File: config.mk
export PLATFORM = asap7
export DESIGN_NAME = pipe_hazard_ctrl
export DESIGN_NICKNAME = d
export VERILOG_FILES = /design/src/rtl/pipe_hazard_ctrl.sv
export SDC_FILE = /design/constraint.sdc
export NUM_CORES = 1
export LEC_CHECK = 0
export ABC_AREA = 0
export BUFFER_PORTS_ARGS = -buffer_cell BUFx4_ASAP7_75t_R
export CAP_MARGIN = 0
export CORE_MARGIN = 1
export CORE_UTILIZATION = 25
export CORNER = BC
export DETAILED_ROUTE_END_ITERATION = 8
export HOLD_SLACK_MARGIN = 3.0
export REMOVE_ABC_BUFFERS = 1
export SLEW_MARGIN = 0
export SYNTH_ARGS = -nofsm -noshare
export SYNTH_HDL_FRONTEND = slang
export SYNTH_SLANG_ARGS = --single-unit
File: constraint.sdc
# times in ps, capacitances in fF
create_clock -name clk -period 260 [get_ports clk]
set_clock_uncertainty 5 [all_clocks]
set_input_delay 65 -clock clk [delete_from_list [all_inputs] [get_ports clk]]
set_output_delay 65 -clock clk [all_outputs]
set_load 5 [all_outputs]
File: src/rtl/pipe_hazard_ctrl.sv
// Five-stage pipeline sequencing: hazard stalls, branch flushes,
// memory waits, halt/drain/resume and a saturating stall counter.
module pipe_hazard_ctrl #(
  parameter int DRAIN_CYCLES = 4,
  parameter int MEM_TIMEOUT  = 255,
  parameter int CNT_W        = 16
) (
  input  logic             clk,
  input  logic             reset,
  input  logic [4:0]       rs1_id,
  input  logic [4:0]       rs2_id,
  input  logic             rs1_use_id,
  input  logic             rs2_use_id,
  input  logic             cond_id,
  input  logic [4:0]       rd_ex,
  input  logic             regwrite_ex,
  input  logic             memtoreg_ex,
  input  logic             update_ex,
  input  logic             br_taken_ex,
  input  logic             mem_busy,
  input  logic             halt_req,
  input  logic             resume,
  output logic             pc_en,
  output logic             if_id_en,
  output logic             id_ex_en,
  output logic             ex_mem_en,
  output logic             mem_wb_en,
  output logic             if_id_flush,
  output logic             id_ex_flush,
  output logic             mem_wb_flush,
  output logic             halted,
  output logic             mem_timeout,
  output logic [CNT_W-1:0] stall_cnt
);

  localparam int DW = $clog2(DRAIN_CYCLES + 1);
  localparam int TW = $clog2(MEM_TIMEOUT + 1);

  typedef enum logic [1:0] {
    RUN, MEM_WAIT, DRAIN, HALTED
  } state_t;

  state_t          state_q, state_d;
  logic            ret_drain_q, ret_drain_d;
  logic [DW-1:0]   dcnt_q, dcnt_d;
  logic [TW-1:0]   tcnt_q;
  logic            lu, fh, drain_mode, drain_bub;
  logic            rs1_hit, rs2_hit;
  state_t          base;

  assign rs1_hit = rs1_use_id & (rs1_id == rd_ex);
  assign rs2_hit = rs2_use_id & (rs2_id == rd_ex);
  assign lu = memtoreg_ex & regwrite_ex & (rd_ex != 5'd31)
            & (rs1_hit | rs2_hit);
  assign fh = cond_id & update_ex;

  always_comb begin
    pc_en        = 1'b1;
    if_id_en     = 1'b1;
    id_ex_en     = 1'b1;
    ex_mem_en    = 1'b1;
    mem_wb_en    = 1'b1;
    if_id_flush  = 1'b0;
    id_ex_flush  = 1'b0;
    mem_wb_flush = 1'b0;
    halted       = 1'b0;
    drain_bub    = 1'b0;
    state_d      = state_q;
    ret_drain_d  = ret_drain_q;
    dcnt_d       = dcnt_q;
    drain_mode   = 1'b0;
    unique case (state_q)
      RUN:      drain_mode = 1'b0;
      DRAIN:    drain_mode = 1'b1;
      MEM_WAIT: drain_mode = ret_drain_q;
      HALTED:   drain_mode = 1'b0;
    endcase
    base = drain_mode ? DRAIN : RUN;
    if (state_q == HALTED) begin
      pc_en       = 1'b0;
      if_id_en    = 1'b0;
      id_ex_flush = 1'b1;
      halted      = 1'b1;
      if (resume) state_d = RUN;
    end else if (mem_busy) begin
      pc_en        = 1'b0;
      if_id_en     = 1'b0;
      id_ex_en     = 1'b0;
      ex_mem_en    = 1'b0;
      mem_wb_flush = 1'b1;
      state_d      = MEM_WAIT;
      if (state_q != MEM_WAIT)
        ret_drain_d = (state_q == DRAIN);
    end else if (br_taken_ex) begin
      if_id_flush = 1'b1;
      id_ex_flush = 1'b1;
      state_d     = base;
    end else if (lu | fh) begin
      pc_en       = 1'b0;
      if_id_en    = 1'b0;
      id_ex_flush = 1'b1;
      state_d     = base;
    end else if (drain_mode) begin
      pc_en       = 1'b0;
      if_id_flush = 1'b1;
      drain_bub   = 1'b1;
      if (dcnt_q == DW'(1)) begin
        state_d = HALTED;
      end else begin
        state_d = DRAIN;
        dcnt_d  = dcnt_q - 1'b1;
      end
    end else if (state_q == RUN && halt_req) begin
      // the entry cycle is the first of the DRAIN_CYCLES bubbles
      pc_en       = 1'b0;
      if_id_flush = 1'b1;
      drain_bub   = 1'b1;
      dcnt_d      = DW'(DRAIN_CYCLES - 1);
      state_d     = (DRAIN_CYCLES <= 1) ? HALTED : DRAIN;
    end else begin
      state_d = RUN;
    end
    if (!reset) begin
      pc_en        = 1'b0;
      if_id_en     = 1'b0;
      id_ex_en     = 1'b0;
      ex_mem_en    = 1'b0;
      mem_wb_en    = 1'b0;
      if_id_flush  = 1'b0;
      id_ex_flush  = 1'b0;
      mem_wb_flush = 1'b0;
      halted       = 1'b0;
    end
  end

  always_ff @(posedge clk or negedge reset) begin
    if (!reset) begin
      state_q     <= RUN;
      ret_drain_q <= 1'b0;
      dcnt_q      <= '0;
      tcnt_q      <= '0;
      mem_timeout <= 1'b0;
      stall_cnt   <= '0;
    end else begin
      state_q     <= state_d;
      ret_drain_q <= ret_drain_d;
      dcnt_q      <= dcnt_d;
      if (mem_busy) begin
        if (tcnt_q != TW'(MEM_TIMEOUT))
          tcnt_q <= tcnt_q + 1'b1;
        if (tcnt_q == TW'(MEM_TIMEOUT - 1))
          mem_timeout <= 1'b1;
      end else begin
        tcnt_q <= '0;
      end
      if (!pc_en && !drain_bub && stall_cnt != '1 &&
          (state_q == RUN || state_q == MEM_WAIT))
        stall_cnt <= stall_cnt + 1'b1;
    end
  end

endmodule
Word level (Yosys, flattened, before mapping)
Cells that the tools add are included.
Word-level totals
  bits in registers: 31
  input bits: 27
  output and inout bits: 26
Operators by class
  mux-type cells: 51
  $add $sub $neg: 3
  equal/unequal tests: 14
  bitwise gates (word level): 12
  reduce and logical (&&, ||, !) cells: 13
Operators with widths (count)
  2-to-1 mux 1 bit: 37
  adder 16 x 1 -> 16 bit (second input constant): 1
  2-to-1 mux 2 bit: 8
  2-to-1 mux 8 bit: 2
  inequality test 16 bit (second input constant): 1
  equality test 5 bit: 2
  2-to-1 mux 3 bit: 3
  adder 8 x 1 -> 8 bit (second input constant): 1
  equality test 8 bit (second input constant): 1
  inequality test 8 bit (second input constant): 1
  AND 1 bit: 6
  AND reduction 6 bit: 1
  inequality test 5 bit (second input constant): 1
  equality test 2 bit (second input constant): 2
  logical AND 1 bit: 4
  inequality test 2 x 1 -> 1 bit (second input constant): 2
  inequality test 2 bit (second input constant): 2
  NOT 1 bit: 4
  equality test 3 x 1 -> 1 bit (second input constant): 1
  case mux 1 bit (3 select lines): 1
  AND reduction 3 bit: 1
  subtractor 3 x 1 -> 3 bit (second input constant): 1
  equality test 2 x 1 -> 1 bit (second input constant): 1
  logical NOT 1 bit: 2
  6 further kinds: 7

Depth between registers and ports, before layout
Gate-level depths: netlist of run 1.
  depth after elaboration: 14
  mapped depth: 9

Worst setup path before layout of run 1
No wires, ideal clock.
  kind: input-to-reg
  start point: in rd_ex[4]
  end point: reg stall_cnt[13]
  stages on the path: 9
  path slack: -3.4 ps
  buffers on the path: 2
  arrival time: 243.0 ps
  setup time: 15.4 ps
  cells stage by stage: XNOR2x2 > AND4x1 > AOI22x1 > OA211x2 > BUFx2 > AOI21x1 > BUFx6f > AND4x1 > XNOR2x1
On the way
  cells in the longest elaborated chain, start to end: 14
Ends and longest elaborated chain
  from (decl): line 15  | input logic [4:0] rd_ex,
  equality test 5 bit (on tied branches): line 51, 52
  AND 1 bit (on tied branches): line 51, 52
  bitwise OR 1 bit: line 54  | & (rs1_hit | rs2_hit);
  AND 1 bit (*): line 54
  bitwise OR 1 bit (*): line 98  | end else if (lu | fh) begin
  2-to-1 mux 1 bit: line 98
  2-to-1 mux 1 bit: line 94  | end else if (br_taken_ex) begin
  2-to-1 mux 1 bit: line 85  | end else if (mem_busy) begin
  2-to-1 mux 1 bit: line 79  | if (state_q == HALTED) begin
  2-to-1 mux 1 bit: line 123  | if (!reset) begin
  logical NOT 1 bit: line 156  | if (!pc_en && !drain_bub && stall_cnt != '1 &&
  logical AND 1 bit (*) (3 in series): line 156
  to (signal assigned): line 158  | stall_cnt <= stall_cnt + 1'b1;
  to (decl): line 33  | output logic [CNT_W-1:0] stall_cnt
Mark *: on every way between the ends. The rest lies on a longest branch, timed or not.
A chain may end at the register's enable or synchronous reset.

Worst setup path in the final report of run 1
  start point: in rs2_id[3]
  end point: out if_id_flush
On the way
  cells in the longest elaborated chain, start to end: 10
Ends and longest elaborated chain
  from (decl): line 11  | input logic [4:0] rs2_id,
  equality test 5 bit: line 52  | assign rs2_hit = rs2_use_id & (rs2_id == rd_ex);
  AND 1 bit: line 52
  bitwise OR 1 bit: line 54
  AND 1 bit: line 54
  bitwise OR 1 bit: line 98
  2-to-1 mux 1 bit: line 98
  2-to-1 mux 1 bit: line 94
  2-to-1 mux 1 bit: line 85
  2-to-1 mux 1 bit: line 79
  2-to-1 mux 1 bit: line 123
  to (decl): line 28  | output logic if_id_flush,
Every way passes these cells.

==> results of run 1 <==
==> cells in the mapped netlist <==
| cell type | instances |
|---|---|
| OR3x2 | 1 |
| XNOR2x1 | 6 |
| AND4x2 | 2 |
| XOR2x2 | 1 |
| OR5x1 | 2 |
| AND2x2 | 11 |
| NOR2x1 | 12 |
| TIEHIx1 | 1 |
| AND4x1 | 11 |
| XNOR2x2 | 17 |
| NAND2x1 | 9 |
| AND3x2 | 2 |
| OA21x2 | 9 |
| OR2x2 | 2 |
| OAI21x1 | 4 |
| BUFx2 | 5 |
| NAND3x1 | 1 |
| AOI22x1 | 1 |
| OR3x1 | 10 |
| AND3x1 | 10 |
| BUFx6f | 2 |
| INVx1 | 30 |
| AOI21x1 | 4 |
| AND5x1 | 3 |
| AO21x1 | 5 |
| OR4x1 | 3 |
| DFFASRHQNx1 | 31 |
| AO211x2 | 1 |
| OA211x2 | 4 |
==> layout make-up <==
| class | count | area [µm²] |
|---|---|---|
| clock buffers | 7 | 0.773 |
| clock inverters | 1 | 0.0729 |
| fillers | 540 | 70.2 |
| inverters | 30 | 1.33 |
| multi-input cells | 131 | 15.2 |
| flip-flops and latches | 31 | 11.8 |
| well taps | 78 | 2.27 |
| tie cells | 31 | 1.36 |
| repair buffers | 80 | 8.50 |
==> registers in the layout, summed over array words and instances (netlist names) <==
signal,cells
ret_drain_q,1
dcnt_q,3
stall_cnt,16
mem_timeout,1
tcnt_q,8
state_q,2
==> path summary, 6_finish.rpt <==
| check | endpoint | slack (ps) | depth (start not counted) |
|---|---|---|---|
| setup / recovery | if_id_flush | -6 | 8 |
| hold / removal | tcnt_q[6] | 35 | 1 |
| setup reg to reg | stall_cnt[1] | 6 | 10 |
| hold reg to reg | tcnt_q[6] | 35 | 1 |
| max in group asynchronous | dcnt_q[1] | 196 | 2 |
| min in group asynchronous | stall_cnt[14] | 38 | 2 |
==> layer usage <==
layer / vias up / track usage / wire length [µm]
M1: 848 / - / -
M2: 1138 / 0.102 / 232
M3: 124 / 0.0951 / 294
M4: 22 / 0.0301 / 66
M5: 0 / 0.0112 / 10
M6: 0 / 0 / 0
M7: - / 0 / 0
==> logic make-up (layout without fill, tap and decap cells) <==
kind of cell / count (synthesis) / count (layout) / synth area share
and+or+nand+nor: 79 / 79 / 0.263
xor gates and xnor gates: 24 / 24 / 0.139
buffers and inverters: 37 / 118 / 0.0696
AOI/OAI and AO/OA: 28 / 28 / 0.111
other: 1 / 31 / 0.00155
DFF: 31 / 31 / 0.416
==> report_power, final <==
part	switching (µW)	internal (µW)	total (µW)
registers	44.5	230	275
logic	237	253	490
clock network	63.3	70.9	134
total	345	555	899
==> per-stage QoR <==
stage          total power, µW  setup TNS, ps  std cells
2_1_floorplan              578           -143        223
3_3_place_gp               748           -188        376
3_5_place_dp               752           -187        376
4_1_cts                    897          -21.7        386
5_1_grt                    935          -32.6        389
6_report                   899          -14.7        389
==> worst max-delay path, stage by stage <==
cell     delay, ps
BUFx4           15
XNOR2x2         25
AND2x4          13
AOI22x1         12
OA21x2          19
OA21x2          16
OA21x2          17
BUFx6f          13
==> cell usage in the layout (no fill, tap or decap), types with 2 or more instances in the layout <==
cell type    instances
AND2x2               8
AND2x4               3
AND3x1               9
AND3x2               2
AND4x1              11
AND4x2               2
AND5x2               2
AO21x1               5
AOI21x1              4
BUFx2                5
BUFx3               25
BUFx4               35
BUFx4f              10
BUFx6f               9
DFFASRHQNx1         31
INVx1               29
NAND2x1              8
NOR2x1              12
OA211x2              4
OA21x2               9
OAI21x1              4
OR2x2                2
OR3x1               10
OR4x1                3
OR5x1                2
TIEHIx1             31
XNOR2x1              6
XNOR2x2             17
==> timing repair <==
action,4_1_cts,5_1_grt
endpoints found under the setup margin,4,9
gates cloned,0,0
setup buffers,2,3
gates resized for setup,32,2
hold buffers,0,0
pin swaps,17,9
==> summary.md, run 1 <==
| Metric | Value |
|---|---|
| Critical Path Source Type | primary input |
| Yosys top cell by area | DFFASRHQNx1 |
| Cells taking the most area after synthesis | DFFASRHQNx1, XNOR2x2, INVx1 |
| Post-synthesis sequential area ratio | 0.416 |
| Clock buffer count from CTS | 5 |
| Pin slew with the least headroom to its limit | 43.4 ps |
| Endpoint arrival time on the critical path | 196 ps |
| First element of the critical path | rs2_id[3] |
| Final antenna-violating net count | 0 |
| Maximum level of the CTS H-tree | 2 |
| Detailed-route wire length | 604 µm |
| Relative max-transition margin | 0.864 |
| Leakage | 0.0252 µW |
| Fraction of final layout cells with drive strength greater than 1 | 0.460 |
| Number of warnings issued by yosys | 1 |
| Share of the synthesized area in the top cell type | 0.416 |
| Maximum vdd drop | 0.00786 V |
| Final count of negative-setup-slack endpoints | 3 |
| CTS tree | built |
| Data required, critical path | 190 ps |
| Number of sinks on the clock net | 31 |
| Outcome | finished with violations |
| Per-cell routed wire length | 1.55 µm |
| Count of routing violations after the opening detailed-route iteration | 14 |
| WS Path Type | primary input to output port |
| Via count of the first global-routing pass | 2,152 |
| Synth Register Bits | 31 |
| Count of vias placed by the detailed router | 2,132 |
| Post-Syn Area per Cell | 0.141 µm² |
| Width of the die | 12.6 µm |
| Post-synth cell types | 29 |
| Largest net degree at the start of global routing | 36 |
| Count of final max-slew check failures | 0 |
| Core occupancy in the finished layout | 0.370 |
| Initial standard-cell utilization of the core | 0.254 |
| Number of max-cap violations | 0 |
| Failing checks | negative setup slack |
| Crit Path Max Fanout | 3 |
| Root Driver | BUFx2 |
| Worst hold slack | 35.2 ps |
| Count of endpoints failing hold in the final timing report | 0 |
| RSZ-0062 raised after global routing | yes |
| Area of the mapped netlist | 28.3 µm² |
| DRC violations left | 0 |
| Boundary pin count | 53 |
| Placed cell areas | 38.6 µm² |
| Final period utilization | 1.02 |
| Syn-to-layout area delta | 45.9% |
| Total Die Area | 160 µm² |
| Final RePlAce weighted congestion | 0.512 |
| Pwr per Cell Area | 21,800 nW/µm² |
| Latest clock arrival within the worst-skew pair | 38 ps |
| Max Freq | 3.76 GHz |
| Net count, final | 337 |
| Core footprint | 111 µm² |
| GRT Residual Overflow | 0 |
| Startpoint of the tightest hold check path | tcnt_q[7] |
| Cell area after layout | 41.3 µm² |
| Max clock buf depth | 2 |
| Total track usage | 0.0485 |
| Antenna diode count | 0 |
| Final setup slack of the worst path | -6.17 ps |
| Sum of net half-perimeters after detailed placement | 473 µm |
| Number of I/O port buffers | 52 |
| Die span in y | 12.6 µm |
| Clock transition at the register clock pins on the worst setup and hold paths after CTS | 23 ps |
| Syn Inst Count | 200 |
| Routed vias/inst | 5.48 |
| Global-route wire length before repair | 1020 µm |
| Worst setup EP type | output port |
| Worst R2R Start | state_q[1] |
| Post-placement setup slack | -22.7 ps |
| Clock period minus worst slack | 266 ps |
| First-pass detailed-route iteration total | 2 |
| Std cell rows | 39 |
| Hold/Removal Path Class | flop to flop |
Note: power is estimated with default switching activity, not from simulation.
==> run 2, diff against run 1 <==
--- a/config.mk
+++ b/config.mk
@@ -6,12 +6,13 @@
 export NUM_CORES = 1
 export LEC_CHECK = 0
 export ABC_AREA = 0
-export BUFFER_PORTS_ARGS = -buffer_cell BUFx4_ASAP7_75t_R
 export CAP_MARGIN = 0
+export CORE_ASPECT_RATIO = 0.6
 export CORE_MARGIN = 1
 export CORE_UTILIZATION = 25
 export CORNER = BC
 export DETAILED_ROUTE_END_ITERATION = 8
+export DONT_BUFFER_PORTS = 1
 export HOLD_SLACK_MARGIN = 3.0
 export REMOVE_ABC_BUFFERS = 1
 export SLEW_MARGIN = 0
==> constraint.sdc (replaced) <==
# times in ps, capacitances in fF
create_clock -name clk -period 235 [get_ports clk]
set_clock_uncertainty 5 [all_clocks]
set_input_delay 58.75 -clock clk [delete_from_list [all_inputs] [get_ports clk]]
set_output_delay 58.75 -clock clk [all_outputs]
set_load 5 [all_outputs]
==> run 2 against run 1 <==
  * The flow still finishes with violations (negative setup slack)
  * Routed wire length decreased by 2.8%
  * Worst setup slack got worse by 19 ps
  * Register-to-register slack got worse by 24 ps
  * Worst hold slack got worse by 23 ps
  * Die area increased by 0.87%
  * Sequential power increased by 10%
  * Via count decreased by 2.8%
  * Core utilization decreased by 3.8 points
  * Power increased by 5.8%
  * Clock power increased by 22%
==> summary.md, run 2 (same netlist as run 1, synthesis figures left out) <==
| Metric | Value |
|---|---|
| Outcome | finished with violations (unchanged) |
| Failing checks | negative setup slack (unchanged) |
| Endpoint arrival time on the critical path | 197 ps (was 196 ps) |
| CTS tree | built (unchanged) |
| Largest stage delay on the critical path | 51 ps (was 25 ps) |
| Per-cell routed wire length | 1.77 µm (was 1.55 µm) |
| Footprint of the flip-flops and latches | 11.8 µm² (unchanged) |
| Max clock buf depth | 2 (unchanged) |
| Std cell rows | 30 (was 39) |
| M4 wire length | 49 µm (was 66 µm) |
| Routed vias/inst | 6.24 (was 5.48) |
| RSZ-0062 raised after global routing | yes (unchanged) |
| Final antenna-violating net count | 0 (unchanged) |
| Count of endpoints failing hold in the final timing report | 0 (unchanged) |
| Sum of net half-perimeters after detailed placement | 436 µm (was 473 µm) |
| Net count, final | 298 (was 337) |
| Worst hold slack | 12.7 ps (was 35.2 ps) |
| Antenna diode count | 0 (unchanged) |
| Maximum level of the CTS H-tree | 2 (unchanged) |
| Fillcell total | 531 (was 540) |
| Buffers and inverters on the worst path | 1 (was 2) |
| Final setup slack of the worst path | -25.6 ps (was -6.17 ps) |
| Total track usage | 0.0439 (was 0.0485) |
| Clock period minus worst slack | 261 ps |
| GRT Residual Overflow | 0 (unchanged) |
| Data required, critical path | 171 ps (was 190 ps) |
| Critical Path Source Type | flop (was primary input) |
| Largest net degree at the start of global routing | 32 (was 36) |
| Max reg flops | 16 (unchanged) |
| Pin slew with the least headroom to its limit | 110 ps (was 43.4 ps) |
| Maximum vdd drop | 0.00405 V (was 0.00786 V) |
| Worst Hold Path Cells | 1 (unchanged) |
| Top layer in use | M5 (unchanged) |
| Number of max-cap violations | 0 (unchanged) |
| Die span in y | 10.2 µm (was 12.6 µm) |
| First-pass detailed-route iteration total | 2 (unchanged) |
| Number of sinks on the clock net | 31 (unchanged) |
| Via count of the first global-routing pass | 1,874 (was 2,152) |
| WS Path Type | flop to output port (was primary input to output port) |
| Worst setup EP type | output port (unchanged) |
| Sum of routed wire segments on M2 | 250 µm (was 232 µm) |
| Hold/Removal Path Class | primary input to flop (was flop to flop) |
| Clock transition at the register clock pins on the worst setup and hold paths after CTS | 15 ps (was 23 ps) |
| Relative max-transition margin | 0.655 (was 0.864) |
| Largest registers in the final layout | stall_cnt (16), tcnt_q (8), dcnt_q (3) (unchanged) |
| Initial standard-cell utilization of the core | 0.255 (was 0.254) |
| Number of I/O port buffers | 0 (was 52) |
| M3 WL | 240 µm (was 294 µm) |
| Pwr per Cell Area | 25,900 nW/µm² (was 21,800 nW/µm²) |
| Final count of negative-setup-slack endpoints | 20 (was 3) |
| Most common library cell in the layout ignoring fill and taps | BUFx3 (was BUFx4) |
| Reg with most FFs | stall_cnt (unchanged) |
| Root Driver | BUFx4 (was BUFx2) |
| Number of logic stages on the critical path including buffering | 5 (was 8) |
| Commonest cells after routing, fill and taps aside | BUFx3, DFFASRHQNx1, TIEHIx1 (was BUFx4, DFFASRHQNx1, TIEHIx1) |
| Final period utilization | 1.11 |
| Master of the slowest instance on the critical path | DFFASRHQNx1 (was XNOR2x2) |
| Clock buffer count from CTS | 5 (unchanged) |
| Max Freq | 3.84 GHz |
| Syn-to-layout area delta | 30.2% (was 45.9%) |
| Total Die Area | 161 µm² (was 160 µm²) |
| Width of the die | 15.7 µm (was 12.6 µm) |
| Count of final max-slew check failures | 0 (unchanged) |
| Leakage | 0.0218 µW (was 0.0252 µW) |
| Count of vias placed by the detailed router | 2,073 (was 2,132) |
| Core occupancy in the finished layout | 0.333 (was 0.370) |
| Fraction of final layout cells with drive strength greater than 1 | 0.386 (was 0.460) |
| Sum Neg Setup Slack | -235 ps (was -14.7 ps) |
| DRC violations left | 0 (unchanged) |
| Multi-input gate area in the final layout | 15.6 µm² (was 15.2 µm²) |
| Global-route wire length before repair | 885 µm (was 1020 µm) |
| Core footprint | 111 µm² (about the same) |
| Sequence of cells on the critical path | OR2x2 -> AND3x4 -> AND5x2 -> AO211x2 -> BUFx6f (was BUFx4 -> XNOR2x2 -> AND2x4 -> AOI22x1 -> OA21x2 -> OA21x2 -> OA21x2 -> BUFx6f) |
| Crit Path Max Fanout | 4 (was 3) |
| Final RePlAce weighted congestion | 0.553 (was 0.512) |
| Latest clock arrival within the worst-skew pair | 41 ps (was 38 ps) |
| Path depth of the worst reg2reg path | 8 (was 10) |
| Cell class contributing the biggest share of worst-path delay | simple AND/OR/NAND/NOR gates (was compound AO/OA/AOI/OAI gates) |
| Detailed-route wire length | 587 µm (was 604 µm) |
| Boundary pin count | 53 (unchanged) |
| Count of routing violations after the opening detailed-route iteration | 41 (was 14) |
==> run 2: worst paths after layout <==
kind	slack, ps	endpoint	from
max in group asynchronous	170	stall_cnt[0]	reset
worst min register to register	38	stall_cnt[15]	stall_cnt[15]
min in group asynchronous	26	stall_cnt[9]	reset
worst min-delay path	13	tcnt_q[4]	mem_busy
worst max-delay path	-26	pc_en	state_q[1]
worst max register to register	-18	stall_cnt[13]	stall_cnt[4]
==> run 2: power breakdown <==
part           switching (µW)  internal (µW)  leakage (µW)
Combinational             260            225        0.0175
Sequential               46.8            256       0.00362
Clock                    69.0           94.2      0.000728
Total                     376            576        0.0218
==> run 2: stage by stage <==
| stage | instances | cell area, µm² | worst slack, ps | total power (µW) |
|---|---|---|---|---|
| finish | 332 | 36.8 | -25.6 | 951 |
| global route | 332 | 36.8 | -30.5 | 982 |
| CTS | 329 | 36.1 | -26.1 | 943 |
| detailed placement | 311 | 33.2 | -17.1 | 743 |
| global placement | 311 | 33.2 | -14.6 | 742 |
| floorplan | 223 | 28.9 | -38.8 | 639 |
==> run 2: layout make-up <==
cell class                      count  area share
Multi-Input combinational cell    131       0.424
Sequential cell                    31       0.319
Inverter                           30      0.0357
Clock buffer                        8      0.0254
Timing Repair Buffer               41       0.111
Tie cell                           31      0.0368
Tap cell                           60      0.0475
==> run 2: what timing repair did <==
item                                   CTS  global route
hold buffers                             1             0
pin swaps                               14            10
setup buffers                            9             3
cloned                                   0             1
setup endpoints to repair               21            22
gates resized for setup                 15             8
endpoints found under the hold margin   31             0
==> run 2: worst register-to-register path: stages, from the launching register on <==
cell and delay [ps]:
DFFASRHQNx1 45, OR5x1 39, OR4x1 31, OR4x1 27, OR3x2 34, BUFx6f 17, AND3x1 14, AND4x1 16
XNOR2x1 9
==> run 2: layer usage <==
layer / track usage / vias up
M3: 0.0744 / 108
M6: 0 / 0
M5: 0.0199 / 0
M1: - / 771
M4: 0.0204 / 45
M2: 0.102 / 1149
M7: 0 / -
==> run 3, diff against run 2 <==
==> constraint.sdc (replaced) <==
# times in ps, capacitances in fF
create_clock -name clk -period 270 [get_ports clk]
set_clock_uncertainty 5 [all_clocks]
set_input_delay 67.5 -clock clk [delete_from_list [all_inputs] [get_ports clk]]
set_output_delay 67.5 -clock clk [all_outputs]
set_load 5 [all_outputs]
==> run 3 against run 2 <==
  * Critical endpoint unchanged
  * Largest cell class unchanged
  * The run now ends clean
  * First-iteration DRC count up 49%
  * Via count shrank 5.6%
  * Die area unchanged
  * Register-to-register slack better by 26 ps
  * Worst setup slack improved by 30 ps
  * Count of clock-buffer cells in the layout is 1 lower
  * Sequential cell count unchanged
  * Routed wire length fell by 5.6%
  * Worst hold slack gained 2.7 ps
  * Largest power group unchanged
  * Combinational power is 26% lower
  * Clock power is 12% lower
  * Final cell count fell by 6.3%
==> summary.md, run 3 (same netlist as run 1, synthesis figures left out) <==
| Metric | Value |
|---|---|
| Outcome | finished, final reports clean (was finished with violations) |
| Sequential group share of total power | 0.348 (was 0.318) |
| Reg with most FFs | stall_cnt (unchanged) |
| Pin slew with the least headroom to its limit | 49.5 ps (was 110 ps) |
| Top layer in use | M5 (unchanged) |
| Std cell rows | 30 (unchanged) |
| Data required, critical path | 198 ps (was 171 ps) |
| GRT Residual Overflow | 0 (unchanged) |
| Largest registers in the final layout | stall_cnt (16), tcnt_q (8), dcnt_q (3) (unchanged) |
| Fraction of final layout cells with drive strength greater than 1 | 0.319 (was 0.386) |
| Max reg flops | 16 (unchanged) |
| Clock transition at the register clock pins on the worst setup and hold paths after CTS | 14 ps (was 15 ps) |
| RSZ-0062 raised after global routing | yes (unchanged) |
| Routed vias/inst | 6.29 (was 6.24) |
| First element of the critical path | state_q[1] (unchanged) |
| M3 WL | 216 µm (was 240 µm) |
| Number of max-cap violations | 0 (unchanged) |
| Detailed-route wire length | 554 µm (was 587 µm) |
| Syn-to-layout area delta | 18.7% (was 30.2%) |
| Max clock buf depth | 2 (unchanged) |
| Max Freq | 3.76 GHz |
| Via count of the first global-routing pass | 1,778 (was 1,874) |
| CTS tree | built (unchanged) |
| Final period utilization | 0.985 |
| Critical Path Source Type | flop (unchanged) |
| Relative max-transition margin | 0.845 (was 0.655) |
| Clock period minus worst slack | 266 ps |
| DRC violations left | 0 (unchanged) |
| Antenna diode count | 0 (unchanged) |
| Final count of negative-setup-slack endpoints | 0 (was 20) |
| Number of sinks on the clock net | 31 (unchanged) |
| Hold/Removal Path Class | primary input to asynchronous set/reset pin (was primary input to flop) |
| Commonest cells after routing, fill and taps aside | DFFASRHQNx1, TIEHIx1, INVx1 (was BUFx3, DFFASRHQNx1, TIEHIx1) |
| Switching part of the total | 0.397 (was 0.395) |
| Pwr per Cell Area | 23,000 nW/µm² (was 25,900 nW/µm²) |
| Worst R2R Start | stall_cnt[4] (unchanged) |
| Core footprint | 111 µm² (unchanged) |
| Count of vias placed by the detailed router | 1,956 (was 2,073) |
| Net switching power | 306 µW (was 376 µW) |
| Final antenna-violating net count | 0 (unchanged) |
| Final RePlAce weighted congestion | 0.538 (was 0.553) |
| Global-route wire length before repair | 827 µm (was 885 µm) |
| Sum of net half-perimeters after detailed placement | 412 µm (was 436 µm) |
| Number of I/O port buffers | 0 (unchanged) |
| Total track usage | 0.0412 (was 0.0439) |
| Internal power of the cells | 466 µW (was 576 µW) |
| Clock buffer count from CTS | 5 (unchanged) |
| Post-route total power | 772 µW (was 951 µW) |
| Latest clock arrival within the worst-skew pair | 41 ps (about the same) |
| Clk network pwr share | 0.187 (was 0.172) |
| Largest net degree at the start of global routing | 37 (was 32) |
| Leakage | 0.0183 µW (was 0.0218 µW) |
| Width of the die | 15.7 µm (unchanged) |
| Worst setup EP type | output port (unchanged) |
| WS Path Type | flop to output port (unchanged) |
| Maximum vdd drop | 0.00351 V (was 0.00405 V) |
| Crit Path Max Fanout | 5 (was 4) |
| Maximum level of the CTS H-tree | 2 (unchanged) |
| Endpoint arrival time on the critical path | 193 ps (was 197 ps) |
| Count of routing violations after the opening detailed-route iteration | 61 (was 41) |
| Die span in y | 10.2 µm (unchanged) |
| Count of final max-slew check failures | 0 (unchanged) |
| Portion of total power attributed to combinational logic | 0.465 (was 0.510) |
| Cell area after layout | 33.5 µm² (was 36.8 µm²) |
| Placed cell areas | 31.9 µm² (was 33.2 µm²) |
| Per-cell routed wire length | 1.78 µm (was 1.77 µm) |
| Root Driver | BUFx4 (unchanged) |
| First-pass detailed-route iteration total | 3 (was 2) |
| Net count, final | 278 (was 298) |
| Post-placement setup slack | 11.1 ps (was -17.1 ps) |
| Total Die Area | 161 µm² (unchanged) |
| Sum of routed wire segments on M2 | 241 µm (was 250 µm) |
| Final setup slack of the worst path | 4.12 ps (was -25.6 ps) |
| Initial standard-cell utilization of the core | 0.255 (unchanged) |
| Boundary pin count | 53 (unchanged) |
| Count of endpoints failing hold in the final timing report | 0 (unchanged) |
| M4 wire length | 53 µm (was 49 µm) |
[run 3: changes by cell type in the layout (fill, tap and decap cells not counted), sizes merged]
cell  previous run  this run
BUF             49        28
[run 3: routing by layer]
metal / up-vias / track usage
M7: - / 0
M3: 111 / 0.0673
M6: 0 / 0
M4: 51 / 0.0231
M1: 728 / -
M5: 0 / 0.0188
M2: 1066 / 0.0947
[run 3: layout make-up]
type	instances	area (µm²)
fillers	525	77.1
repair buffers	21	1.82
well taps	60	1.75
inverters	30	1.33
multi-input cells	131	14.6
tie cells	31	1.36
flip-flops and latches	31	11.8
clock buffers	7	0.919
[run 3: critical path, cell delays in order (launching register included)]
cell,delay [ps]
DFFASRHQNx1,54
OR2x2,22
AND3x4,21
AND5x1,27
AO211x2,28
[run 3: metrics by stage]
| step | setup TNS, ps | cells | util | hold WS [ps] |
|---|---|---|---|---|
| global route | -2.45 | 311 | 0.303 | 13.3 |
| floorplan | -14.8 | 223 | - | 32.8 |
| detailed placement | 0 | 296 | 0.288 | 36.8 |
| CTS | 0 | 305 | 0.299 | 3.12 |
| finish | 0 | 311 | 0.303 | 15.4 |
| global placement | 0 | 296 | 0.288 | 36.8 |
[run 3: what timing repair did]
item	in CTS	in global routing
hold buffers	0	5
endpoints found under the hold margin	0	3
endpoints found under the setup margin	1	1
resized for setup	3	0
pin swaps	2	0
setup buffers	2	1
[run 3: final timing paths]
kind,endpoint,slack (ps),cells after the start
worst min-delay path,dcnt_q[2],15,1
worst max-delay path,pc_en,4,4
max in group asynchronous,tcnt_q[3],225,1
worst min register to register,stall_cnt[15],38,1
worst max register to register,stall_cnt[5],8,7
min in group clk,tcnt_q[4],21,1
[run 3: power groups by stage]
stage	Sequential [µW]	Combinational, µW	Clock (µW)
after floorplan	282	274	0
after global placement	273	347	0
after detailed placement	272	348	0
after CTS	269	353	146
after global routing	273	373	151
final	269	359	144
